===== src/rtl/rr_arbiter_pkg.sv =====
// Shared types and helpers for the round-robin arbiter and its picker.
package rr_arbiter_pkg;

   typedef enum logic {
      IDLE  = 1'b0,
      GRANT = 1'b1
   } arb_state_e;

   function automatic int ID_W(input int n);
      return (n <= 1) ? 1 : $clog2(n);
   endfunction

endpackage


===== src/rtl/rr_pick.sv =====
// Combinational round-robin pick: first set req bit at or after ptr, wrapping.
module rr_pick
   import rr_arbiter_pkg::*;
#(
   parameter int NUM_REQ = 8
) (
   input  logic [NUM_REQ-1:0]          req,
   input  logic [ID_W(NUM_REQ)-1:0]    ptr,
   output logic [NUM_REQ-1:0]          pick,
   output logic [ID_W(NUM_REQ)-1:0]    pick_id,
   output logic                        any
);

   localparam int IW = ID_W(NUM_REQ);

   logic [NUM_REQ-1:0]   req_hi;
   logic [2*NUM_REQ-1:0] dbl;

   // Lower half keeps only bits at or above ptr; upper half is the wrapped copy.
   always_comb begin
      req_hi = '0;
      for (int i = 0; i < NUM_REQ; i++) begin
         req_hi[i] = req[i] && (i >= int'(ptr));
      end
      dbl = {req, req_hi};
   end

   always_comb begin
      pick    = '0;
      pick_id = '0;
      any     = 1'b0;
      for (int i = 0; i < 2 * NUM_REQ; i++) begin
         if (!any && dbl[i]) begin
            any                 = 1'b1;
            pick[i % NUM_REQ]   = 1'b1;
            pick_id             = IW'(i % NUM_REQ);
         end
      end
   end

endmodule


===== src/rtl/rr_arbiter.sv =====
// Round-robin arbiter with registered one-hot grant, valid/ready handshake
// and a wrapping accept counter.
module rr_arbiter
   import rr_arbiter_pkg::*;
#(
   parameter int NUM_REQ   = 8,
   parameter int CNT_WIDTH = 16
) (
   input  logic                       clk,
   input  logic                       resetn,
   input  logic [NUM_REQ-1:0]         req,
   input  logic                       gnt_ready,
   output logic [NUM_REQ-1:0]         gnt,
   output logic                       gnt_valid,
   output logic [ID_W(NUM_REQ)-1:0]   gnt_id,
   output logic [CNT_WIDTH-1:0]       accept_cnt,
   output arb_state_e                 dbg_state
);

   localparam int IW = ID_W(NUM_REQ);

   // Handshake: a grant is accepted on a rising edge where gnt_valid and
   // gnt_ready are both high; gnt/gnt_id are held stable until then.
   arb_state_e           state_q, state_d;
   logic [IW-1:0]        ptr_q, ptr_d;
   logic [NUM_REQ-1:0]   gnt_q, gnt_d;
   logic [IW-1:0]        gnt_id_q, gnt_id_d;
   logic [CNT_WIDTH-1:0] cnt_q, cnt_d;

   logic                 accept;
   logic [IW-1:0]        ptr_next;
   logic [IW-1:0]        search_ptr;
   logic [NUM_REQ-1:0]   pick;
   logic [IW-1:0]        pick_id;
   logic                 any;

   assign accept     = (state_q == GRANT) && gnt_ready;
   assign ptr_next   = (gnt_id_q == IW'(NUM_REQ - 1)) ? '0 : gnt_id_q + IW'(1);
   // On accept the search already uses the rotated pointer, so no bubble.
   assign search_ptr = accept ? ptr_next : ptr_q;

   rr_pick #(
      .NUM_REQ (NUM_REQ)
   ) u_pick (
      .req     (req),
      .ptr     (search_ptr),
      .pick    (pick),
      .pick_id (pick_id),
      .any     (any)
   );

   always_comb begin
      state_d  = state_q;
      ptr_d    = ptr_q;
      gnt_d    = gnt_q;
      gnt_id_d = gnt_id_q;
      cnt_d    = cnt_q;
      case (state_q)
         IDLE: begin
            if (any) begin
               gnt_d    = pick;
               gnt_id_d = pick_id;
               state_d  = GRANT;
            end
         end
         GRANT: begin
            if (gnt_ready) begin
               cnt_d = cnt_q + CNT_WIDTH'(1);
               ptr_d = ptr_next;
               if (any) begin
                  gnt_d    = pick;
                  gnt_id_d = pick_id;
               end else begin
                  gnt_d   = '0;
                  state_d = IDLE;
               end
            end
         end
         default: begin
            gnt_d   = '0;
            state_d = IDLE;
         end
      endcase
   end

   always_ff @(posedge clk or negedge resetn) begin
      if (!resetn) begin
         state_q  <= IDLE;
         ptr_q    <= '0;
         gnt_q    <= '0;
         gnt_id_q <= '0;
         cnt_q    <= '0;
      end else begin
         state_q  <= state_d;
         ptr_q    <= ptr_d;
         gnt_q    <= gnt_d;
         gnt_id_q <= gnt_id_d;
         cnt_q    <= cnt_d;
      end
   end

   assign gnt        = gnt_q;
   assign gnt_valid  = (state_q == GRANT);
   assign gnt_id     = gnt_id_q;
   assign accept_cnt = cnt_q;
   assign dbg_state  = state_q;

endmodule

===== config.mk =====
export PLATFORM = asap7
export DESIGN_NAME = rr_arbiter
export DESIGN_NICKNAME = d
export VERILOG_FILES = /design/src/rtl/rr_arbiter_pkg.sv /design/src/rtl/rr_pick.sv /design/src/rtl/rr_arbiter.sv
export SDC_FILE = /design/constraint.sdc
export NUM_CORES = 1
export LEC_CHECK = 0
export BUFFER_PORTS_ARGS = -buffer_cell BUFx4_ASAP7_75t_R
export CAP_MARGIN = 10
export CORE_UTILIZATION = 45
export CORNER = TC
export CTS_CLUSTER_DIAMETER = 40
export DETAILED_ROUTE_END_ITERATION = 16
export PLACE_DENSITY_LB_ADDON = 0.05
export SYNTH_ARGS = -nofsm -noshare
export SYNTH_HDL_FRONTEND = slang
export SYNTH_SLANG_ARGS = --single-unit

===== constraint.sdc =====
# times in ps, capacitances in fF
create_clock -name clk -period 480 [get_ports clk]
set_input_delay 24 -clock clk [delete_from_list [all_inputs] [get_ports clk]]
set_output_delay 24 -clock clk [all_outputs]
set_load 0.5 [all_outputs]

==> summary.md, run 1 <==
| Metric | Value |
|---|---|
| Total grt overflow | 0 |
| I/O pin count | 40 |
| GP Congestion | 0.541 |
| # diodes | 0 |
| Sequential share of power | 36.9% |
| Fmax | 2450 MHz |
| Vias per inst | 6.24 |
| Post-synthesis sequential area ratio | 42.8% |
| Worst Setup End Kind | flop |
| Dpl ws | 85.2 ps |
| Cell-internal power | 0.000234 W |
| Worst EP arrival | 442 ps |
| Final worst-path cycle share | 84.9% |
| Net Switching | 0.000132 W |
| Clock Latency Late Sink | 52 ps |
| XOR/XNOR Fraction of Synth Area | 7.06% |
| Final Max Slew Viols | 0 |
| CP Launch Type | flop |
| Setup violations, final | 0 |
| Post-route insts no fill | 330 |
| Mean Syn Cell Area | 0.137 um^2 |
| Starting Density | 46.8% |
| Nets | 284 |
| Drt drc | 0 |
| Clk root buf | BUFx2 |
| Setup ws final | 72.5 ps |
| Layout area overhead | 26.6% |
| Post-DP HPWL | 402 um |
| Die footprint | 96.3 um^2 |
| Min-Delay Path Class | in -> reg |
| Combinational power share | 49.3% |
| Clock Path Buffers | 2 |
| Slew HR | 56.8% |
| Critical path required time | 515 ps |
| MaxCap Viol Count | 0 |
| Synth Register Bits | 31 |
| Core area | 58.8 um^2 |
| Post-synthesis simple-gate area fraction | 22.6% |
| Status | finished clean |
| Clk network pwr share | 13.8% |
| Final instance area | 34.8 um^2 |
| Fill cells | 327 |
| Initial drt markers | 46 |
| Clock slew at reported path FFs | 33 ps |
| Largest family of logic cells by synthesized area | simple AND/OR/NAND/NOR gates |
| Total GRT Usage | 6.73% |
| Placed cell area | 33.9 um^2 |
| Yosys warns | 1 |
| Max FO, Critical Path | 14 |
| Total negative setup slack | 0 ps |
| Switching Fraction | 36.1% |
| Peak VDD IR | 0.00209 V |
| Drt first pass iters | 4 |
| WS Path Type | reg -> reg |
| Vias in the first global route | 1805 |
| Dominant synthesized flop cell | DFFASRHQNx1 |
| Post-Syn Area | 27.5 um^2 |
| Site Rows | 28 |
| Async set-reset flop share out of synthesis | 100% |
| CTS HTree Levels | 2 |
| Final hold vios | 0 |
| DP Cell Count | 320 |
| CTS sink cnt | 31 |
| Routed Antenna Nets | 0 |
| First-pass GRT wire length | 835 um |
| Yosys cell types | 33 |
| I/O Buffers | 39 |
| Total chip power | 0.000366 W |
| TritonCTS Buffers | 5 |
| Die width | 9.81 um |
| WL final | 519 um |
| Unrepaired setup endpoints after global routing | false |
| Layout cell share with drive strength beyond 1 | 32.1% |
| Pin count of the biggest net entering global routing | 32 |
| Leak | 23.4 nW |
| Drt wl/cell | 1.57 um |
| CTS resizes | 0 |
| Post-synthesis compound-gate area fraction | 18.7% |
| Tmin final | 407 ps |
| DR vias | 2060 |
| Skew final | 5.16 ps |
| CTS tree | done |
| Cells after Synth | 201 |
| Pwr Density | 10500 nW/um^2 |
| Slew @ Worst Pin | 138 ps |
| Fraction of the mapped netlist area in adder cells | 0% |
| Chip height | 9.81 um |
[flip-flops by register name, indices dropped and copies added (netlist names)]
register,cells
dbg_state,1
accept_cnt,16
gnt_id,3
ptr_q,3
gnt,8
[path summary, 6_finish.rpt]
check / start / endpoint / slack [ps] / cells past startpoint
max in group asynchronous: resetn / ptr_q[1]$_DFFE_PN0P_ / 420 / 3
hold / removal: req[7] / gnt[7]$_DFFE_PN0P_ / 16 / 3
setup reg to reg: dbg_state$_DFF_PN0_ / gnt[2]$_DFFE_PN0P_ / 73 / 7
setup / recovery: dbg_state$_DFF_PN0_ / gnt[2]$_DFFE_PN0P_ / 73 / 7
min in group asynchronous: resetn / accept_cnt[12]$_DFFE_PN0P_ / 25 / 3
hold reg to reg: accept_cnt[15]$_DFFE_PN0P_ / accept_cnt[15]$_DFFE_PN0P_ / 57 / 1
[metrics by stage]
stage               utilization, %  hold WS, ps
floorplan                        -         2.84
global placement              57.7         41.7
detailed placement            57.7         41.6
CTS                           59.2         14.1
global route                  59.2         13.0
finish                        59.2         16.5
[synth_stat cells, types with 2 or more instances]
| library cell | number | area, um^2 |
|---|---|---|
| OAI21x1 | 6 | 0.700 |
| AO221x1 | 3 | 0.437 |
| OR3x1 | 11 | 0.962 |
| AO32x1 | 5 | 0.583 |
| AOI21x1 | 2 | 0.233 |
| AND2x2 | 11 | 0.962 |
| XNOR2x2 | 11 | 1.76 |
| BUFx2 | 4 | 0.292 |
| BUFx3 | 2 | 0.175 |
| NOR2x1 | 5 | 0.437 |
| AND3x1 | 12 | 1.05 |
| OR2x2 | 4 | 0.350 |
| INVx2 | 2 | 0.117 |
| DFFASRHQNx1 | 31 | 11.8 |
| OR4x1 | 7 | 0.714 |
| NOR3x1 | 2 | 0.321 |
| INVx1 | 39 | 1.71 |
| OA211x2 | 3 | 0.350 |
| OA21x2 | 3 | 0.306 |
| AND4x1 | 4 | 0.408 |
| OR5x1 | 2 | 0.233 |
| AO21x1 | 14 | 1.22 |
| NAND2x1 | 7 | 0.612 |
| OA31x2 | 2 | 0.437 |
[cell usage in the layout (no fill, tap or decap), drive strengths merged, types with 5 or more instances in the layout]
master	netlist	layout
AND2	11	11
OAI21	6	6
INV	41	43
BUF	7	48
AO21	14	14
OR4	7	7
NOR2	5	5
NAND2	7	7
OR3	11	11
AND3	12	12
TIEHI	1	31
DFFASRHQN	31	31
XNOR2	12	12
AO32	5	5
[power by group through the flow]
stage | clock network [W] | logic (W) | registers [W]
2_1_floorplan | 0 | 0.000131 | 0.000131
3_5_place_dp | 0 | 0.000180 | 0.000137
5_1_grt | 0.0000539 | 0.000189 | 0.000137
4_1_cts | 0.0000522 | 0.000181 | 0.000135
3_3_place_gp | 0 | 0.000181 | 0.000137
6_report | 0.0000506 | 0.000180 | 0.000135
[timing repair]
item / 4_1_cts / 5_1_grt
endpoints found under the hold margin: 31 / 0
hold buffers: 2 / 0
setup buffers: 0 / 0
[final cells by class]
cell class / count / area [um^2] / share of cell area (%)
multi-input combinational: 121 / 13.3 / 38.2
sequential: 31 / 11.8 / 33.8
timing repair buffer: 42 / 4.21 / 12.1
inverter: 41 / 1.82 / 5.24
tap: 56 / 1.63 / 4.69
tie: 31 / 1.36 / 3.90
clock buffer: 6 / 0.569 / 1.63
clock inverter: 2 / 0.175 / 0.503
[worst max-delay path, cell delays in order, from the launching register on]
cell	delay, ps
DFFASRHQNx1	94
INVx2	40
AO21x1	26
AND3x1	38
NOR3x1	38
AO21x1	66
NAND2x1	53
OA21x2	33
[logic make-up after synthesis]
group | Yosys count
AO/OA/AOI/OAI | 43
buffers and inverters | 48
flip-flops | 31
AND/OR/NAND/NOR | 66
other | 1
XOR/XNOR | 12
[layer usage]
metal	GRT usage [%]	up-vias	wire, um
M6	0	0	0
M5	2.93	0	25
M3	11.8	126	238
M7	0	-	0
M4	2.60	29	54
M2	15.9	1116	200
M1	-	789	-
Note: power is estimated with default switching activity, not from simulation.
==> run 2, diff against run 1 <==
clock period = 370 ps   (was 480 ps; I/O delays follow)
==> summary.md, run 2 (synthesis gave the netlist of run 1 again) <==
| Metric | Value |
|---|---|
| Status | finished clean |
| Grt peak-use layer | M2 |
| Pwr Density | 13900 nW/um^2 (+32%) |
| MaxCap Viol Count | 0 (unchanged) |
| Hold Path Sink | gnt[0]$_DFFE_PN0P_ |
| Tmin final | 362 ps (-45.1 ps) |
| Layout cell share with drive strength beyond 1 | 35.6% (+3.5 points) |
| Crit path max-delay family | compound AO/OA/AOI/OAI gates |
| Chip height | 9.81 um (unchanged) |
| Cell mode on critical path | AO32x1 |
| CTS HTree Levels | 2 (unchanged) |
| Final Max Slew Viols | 0 (unchanged) |
| First-pass GRT wire length | 881 um (+5.5%) |
| Unrepaired setup endpoints after global routing | false |
| Worst EP arrival | 401 ps (-41 ps) |
| Fill cells | 336 (+2.8%) |
| CTS sink cnt | 31 (unchanged) |
| Leak | 25.4 nW (+8.5%) |
| Drt wl/cell | 1.60 um (+1.9%) |
| Max FFs per register | 16 (unchanged) |
| Critical-path top delay cell | DFFASRHQNx1 |
| Clock Path Buffers | 2 (unchanged) |
| Buf+Inv Stages, Crit Path | 0 (-1) |
| Nets | 299 (+5.3%) |
| Post-DP HPWL | 431 um (+7.2%) |
| I/O pin count | 40 (unchanged) |
| Slowest stage delay, CP | 83 ps (-11 ps) |
| Skew final | 5.85 ps (+0.686 ps) |
| Clk root buf | BUFx2 |
| TritonCTS Buffers | 5 (unchanged) |
| Hold path depth | 3 (unchanged) |
| Min-Delay Path Class | in -> reg |
| M4 usage | 2.85% (+0.25 points) |
| Max FO, Critical Path | 8 (-6) |
| Setup violations, final | 0 (unchanged) |
| Total GRT Usage | 7.08% (+0.34 points) |
| CP Launch Type | flop |
| Final Util | 61.5% (+2.3 points) |
| Layout area overhead | 31.6% |
| Drt first pass iters | 3 (-1) |
| Final instance area | 36.2 um^2 (+3.9%) |
| Starting Density | 46.8% (unchanged) |
| I/O Buffers | 39 (unchanged) |
| Clock slew at reported path FFs | 35 ps (about the same) |
| Initial drt markers | 57 (+24%) |
| R2R cell count | 7 (unchanged) |
| Pin count of the biggest net entering global routing | 32 (unchanged) |
| Vias per inst | 6.15 (-1.5%) |
| R2R Setup Slk | 8 ps (-65 ps) |
| Slew HR | 58.2% (+1.4 points) |
| Hold_sp | req[0] |
| Routed Antenna Nets | 0 (unchanged) |
| Setup ws final | 7.63 ps (-64.9 ps) |
| Placed cell area | 35.0 um^2 (+3.3%) |
| Slew @ Worst Pin | 134 ps (-4.43 ps) |
| Site Rows | 28 (unchanged) |
| Worst Setup End Kind | flop |
| Peak VDD IR | 0.00277 V (+33%) |
| Worst flop-to-flop path startpoint | gnt_id[1]$_DFFE_PN0P_ |
| Drt drc | 0 (unchanged) |
| Dpl ws | 3.57 ps (-81.7 ps) |
| GP Congestion | 0.549 (+1.5%) |
| Critical path required time | 409 ps (-106 ps) |
| WS Path Type | reg -> reg |
| Core area | 58.8 um^2 (unchanged) |
| Final hold vios | 0 (unchanged) |
| CTS tree | done |
| # diodes | 0 (unchanged) |
| WL final | 553 um (+6.6%) |
| M2 GRT Util | 15.9% (-0.028 points) |
| DR vias | 2122 (+3.0%) |
| Die footprint | 96.3 um^2 (unchanged) |
| DP Cell Count | 332 (+3.8%) |
| CTS resizes | 0 (unchanged) |
| GR M3 Demand/Resource | 13.5% (+1.8 points) |
| Post-route insts no fill | 345 (+4.5%) |
| Cell chain of the critical path | XNOR2x2, NAND3x1, AO32x1, AO32x1, AO32x1, OA21x2, OA31x2 |
| Final worst-path cycle share | 97.9% (+13 points) |
| Die width | 9.81 um (unchanged) |
| R2R Path End | gnt_id[1]$_DFFE_PN0P_ |
| Total grt overflow | 0 (unchanged) |
| Fmax | 2760 MHz (+12%) |
| Total negative setup slack | 0 ps (unchanged) |
| Clock Latency Late Sink | 53 ps (about the same) |
| Vias in the first global route | 1971 (+9.2%) |
| Most frequent cells in the layout | INVx1, BUFx4, DFFASRHQNx1, TIEHIx1, BUFx3 |
## run 2: cell types whose count changed in the layout (fill, tap and decap cells not counted), sizes merged
| cell | before | now |
|---|---|---|
| BUF | 48 | 63 |
## run 2: power breakdown
part,switching (W),leakage [nW],internal [W]
clock network,0.0000380,0.853,0.0000279
registers,0.0000270,5.42,0.000140
logic,0.000114,19.1,0.000156
## run 2: timing repair
action                     in CTS  in global routing
pin swaps                       0                  0
hold endpoints to repair       31                  0
setup buffers                   1                  2
setup endpoints to repair       2                  2
hold buffers                    2                  0
## run 2: area by class of cell
| class | instances | area (um^2) | share of cell area (%) |
|---|---|---|---|
| Clock buffer | 6 | 0.569 | 1.57 |
| Clock inverter | 2 | 0.175 | 0.484 |
| Inverter | 41 | 1.82 | 5.04 |
| Multi-Input combinational cell | 121 | 13.3 | 36.7 |
| Sequential cell | 31 | 11.8 | 32.5 |
| Tap cell | 56 | 1.63 | 4.51 |
| Tie cell | 31 | 1.36 | 3.75 |
| Timing Repair Buffer | 57 | 5.58 | 15.4 |
## run 2: per-layer routing
layer	wire length (um)	part of all wire, %	vias to the layer above
M7	0	0	-
M6	0	0	0
M5	20	3.6	0
M4	57	10	25
M3	258	47	118
M2	217	39	1159
M1	-	-	820
## run 2: how the worst max path moves through the flow
stage | from | endpoint | slack (ps) | cells past startpoint
after floorplan | accept_cnt[1]$_DFFE_PN0P_ | accept_cnt[15]$_DFFE_PN0P_ | 3 | 7
after global placement | gnt_id[0]$_DFFE_PN0P_ | gnt_id[1]$_DFFE_PN0P_ | 2 | 7
after detailed placement | gnt_id[0]$_DFFE_PN0P_ | gnt_id[2]$_DFFE_PN0P_ | 4 | 7
after CTS | gnt_id[1]$_DFFE_PN0P_ | gnt_id[1]$_DFFE_PN0P_ | 8 | 7
after global routing | gnt_id[1]$_DFFE_PN0P_ | gnt_id[1]$_DFFE_PN0P_ | 3 | 7
final | gnt_id[1]$_DFFE_PN0P_ | gnt_id[1]$_DFFE_PN0P_ | 8 | 7
## run 2: worst reg2reg max path, stage by stage, from the launching register on
cell and delay, ps:
DFFASRHQNx1 83, XNOR2x2 47, NAND3x1 30, AO32x1 41
AO32x1 51, AO32x1 39, OA21x2 29, OA31x2 30
## run 2: per-stage QoR
stage / hold WS [ps] / total power (W)
floorplan: -2.66 / 0.000339
global placement: 35.1 / 0.000430
detailed placement: 35.6 / 0.000431
CTS: 11.3 / 0.000499
global route: 9.50 / 0.000520
finish: 11.9 / 0.000502
==> run 3, diff against run 2 <==
RECOVER_POWER = 100   (was default)
==> summary.md, run 3 (synthesis gave the netlist of run 1 again) <==
| Metric | Value |
|---|---|
| Total chip power | 0.000497 W (-1.1%) |
| Post-DP HPWL | 431 um (unchanged) |
| CP endpoint | gnt_id[1]$_DFFE_PN0P_ |
| Routed Antenna Nets | 0 (unchanged) |
| Peak VDD IR | 0.00275 V (-0.84%) |
| Unrepaired setup endpoints after global routing | false |
| Layout cell share with drive strength beyond 1 | 35.6% (unchanged) |
| Starting Density | 46.8% (unchanged) |
| TritonCTS Buffers | 5 (unchanged) |
| Most frequent cells in the layout | INVx1, BUFx4, DFFASRHQNx1, TIEHIx1, BUFx2 |
| Core area | 58.8 um^2 (unchanged) |
| Max FFs per register | 16 (unchanged) |
| GP Congestion | 0.549 (unchanged) |
| CTS sink cnt | 31 (unchanged) |
| Final Util | 61.2% (-0.37 points) |
| Total negative setup slack | 0 ps (unchanged) |
| Die footprint | 96.3 um^2 (unchanged) |
| Clock Latency Late Sink | 53 ps (about the same) |
| Clock Path Buffers | 2 (unchanged) |
| Worst EP arrival | 399 ps (-2 ps) |
| CP Launch Type | flop |
| Worst Setup End Kind | flop |
| Slew @ Worst Pin | 134 ps (+0.00679 ps) |
| Tmin final | 361 ps (-1.75 ps) |
| Final Max Slew Viols | 0 (unchanged) |
| Min-Delay Path Class | in -> reg |
| CTS resizes | 0 (unchanged) |
| CTS tree | done |
| Pin count of the biggest net entering global routing | 32 (unchanged) |
| Setup ws final | 9.39 ps (+1.75 ps) |
| Worst flop-to-flop path startpoint | gnt_id[1]$_DFFE_PN0P_ |
| Vias per inst | 6.12 (-0.52%) |
| Site Rows | 28 (unchanged) |
| Layout area overhead | 30.8% |
| R2R Setup Slk | 9 ps (+2 ps) |
| Total grt overflow | 0 (unchanged) |
| DR vias | 2111 (-0.52%) |
| Max FO, Critical Path | 8 (unchanged) |
| I/O Buffers | 39 (unchanged) |
| Setup violations, final | 0 (unchanged) |
| Crit path launch | gnt_id[1]$_DFFE_PN0P_ |
| WL final | 552 um (-0.18%) |
| # diodes | 0 (unchanged) |
| Chip height | 9.81 um (unchanged) |
| Status | finished clean |
| Die width | 9.81 um (unchanged) |
| Initial drt markers | 43 (-25%) |
| R2R cell count | 7 (unchanged) |
| Nets | 299 (unchanged) |
| Dpl ws | 3.57 ps (unchanged) |
| Drt drc | 0 (unchanged) |
| Post-route insts no fill | 345 (unchanged) |
| Final hold vios | 0 (unchanged) |
| Fill cells | 341 (+1.5%) |
| Pwr Density | 13800 nW/um^2 (-0.48%) |
| Clk root buf | BUFx2 |
| CTS HTree Levels | 2 (unchanged) |
| Drt first pass iters | 3 (unchanged) |
| First-pass GRT wire length | 881 um (unchanged) |
| R2R Path End | gnt_id[1]$_DFFE_PN0P_ |
| Slew HR | 58.2% (about the same) |
| DP Cell Count | 332 (unchanged) |
| Drt wl/cell | 1.60 um (-0.18%) |
| WS Path Type | reg -> reg |
| Vias in the first global route | 1971 (unchanged) |
| Skew final | 5.84 ps (-0.00391 ps) |
| Leak | 24.8 nW (-2.2%) |
| Total GRT Usage | 7.08% (unchanged) |
| Critical path required time | 409 ps (about the same) |
| Clock slew at reported path FFs | 35 ps (about the same) |
| MaxCap Viol Count | 0 (unchanged) |
| Fmax | 2770 MHz (+0.49%) |
| I/O pin count | 40 (unchanged) |
| Final worst-path cycle share | 97.5% (-0.47 points) |
run 3: final cells by class:
cell class	count	area [um^2]	area share, %
inverters	41	1.82	5.07
tie cells	31	1.36	3.77
clock buffers	6	0.569	1.58
multi-input cells	121	13.3	36.9
repair buffers	57	5.37	14.9
well taps	56	1.63	4.54
clock inverters	2	0.175	0.487
flip-flops and latches	31	11.8	32.7
run 3: power by group:
part	switching (W)	total (W)	internal [W]
registers	0.0000265	0.000166	0.000140
logic	0.000113	0.000264	0.000151
clock network	0.0000379	0.0000658	0.0000279
total	0.000178	0.000497	0.000319
run 3: metrics by stage:
| stage | cell area [um^2] | hold slack, ps |
|---|---|---|
| 2_1_floorplan | 28.8 | -2.66 |
| 3_3_place_gp | 35.0 | 35.1 |
| 3_5_place_dp | 35.0 | 35.6 |
| 4_1_cts | 36.0 | 11.3 |
| 5_1_grt | 36.0 | 9.50 |
| 6_report | 36.0 | 11.9 |
run 3: how the worst min path moves through the flow:
stage                       from  cells past startpoint                         end  slack [ps]
after global routing      req[6]                      3          gnt[6]$_DFFE_PN0P_          10
after detailed placement  resetn                      1  accept_cnt[13]$_DFFE_PN0P_          36
after CTS                 req[6]                      3          gnt[6]$_DFFE_PN0P_          11
final                     req[0]                      3          gnt[0]$_DFFE_PN0P_          12
after global placement    resetn                      1  accept_cnt[13]$_DFFE_PN0P_          35
after floorplan           resetn                      0   accept_cnt[0]$_DFFE_PN0P_          -3
run 3: routing by layer:
metal | part of all wire (%) | track usage, % | routed length (um)
M3 | 47 | 13.5 | 257
M5 | 3.6 | 2.36 | 20
M7 | 0 | 0 | 0
M6 | 0 | 0 | 0
M4 | 10 | 2.85 | 55
M2 | 40 | 15.9 | 219
run 3: critical path, stage by stage (launching register included):
cell         delay (ps)
DFFASRHQNx1          82
XNOR2x2              46
NAND3x1              30
AO32x1               41
AO32x1               50
AO32x1               39
OA21x2               28
OA31x2               30
run 3: what timing repair did:
action,4_1_cts,5_1_grt
hold endpoints to repair,31,0
pin swaps,0,0
hold buffers,2,0
endpoints found under the setup margin,2,2
setup buffers,1,2
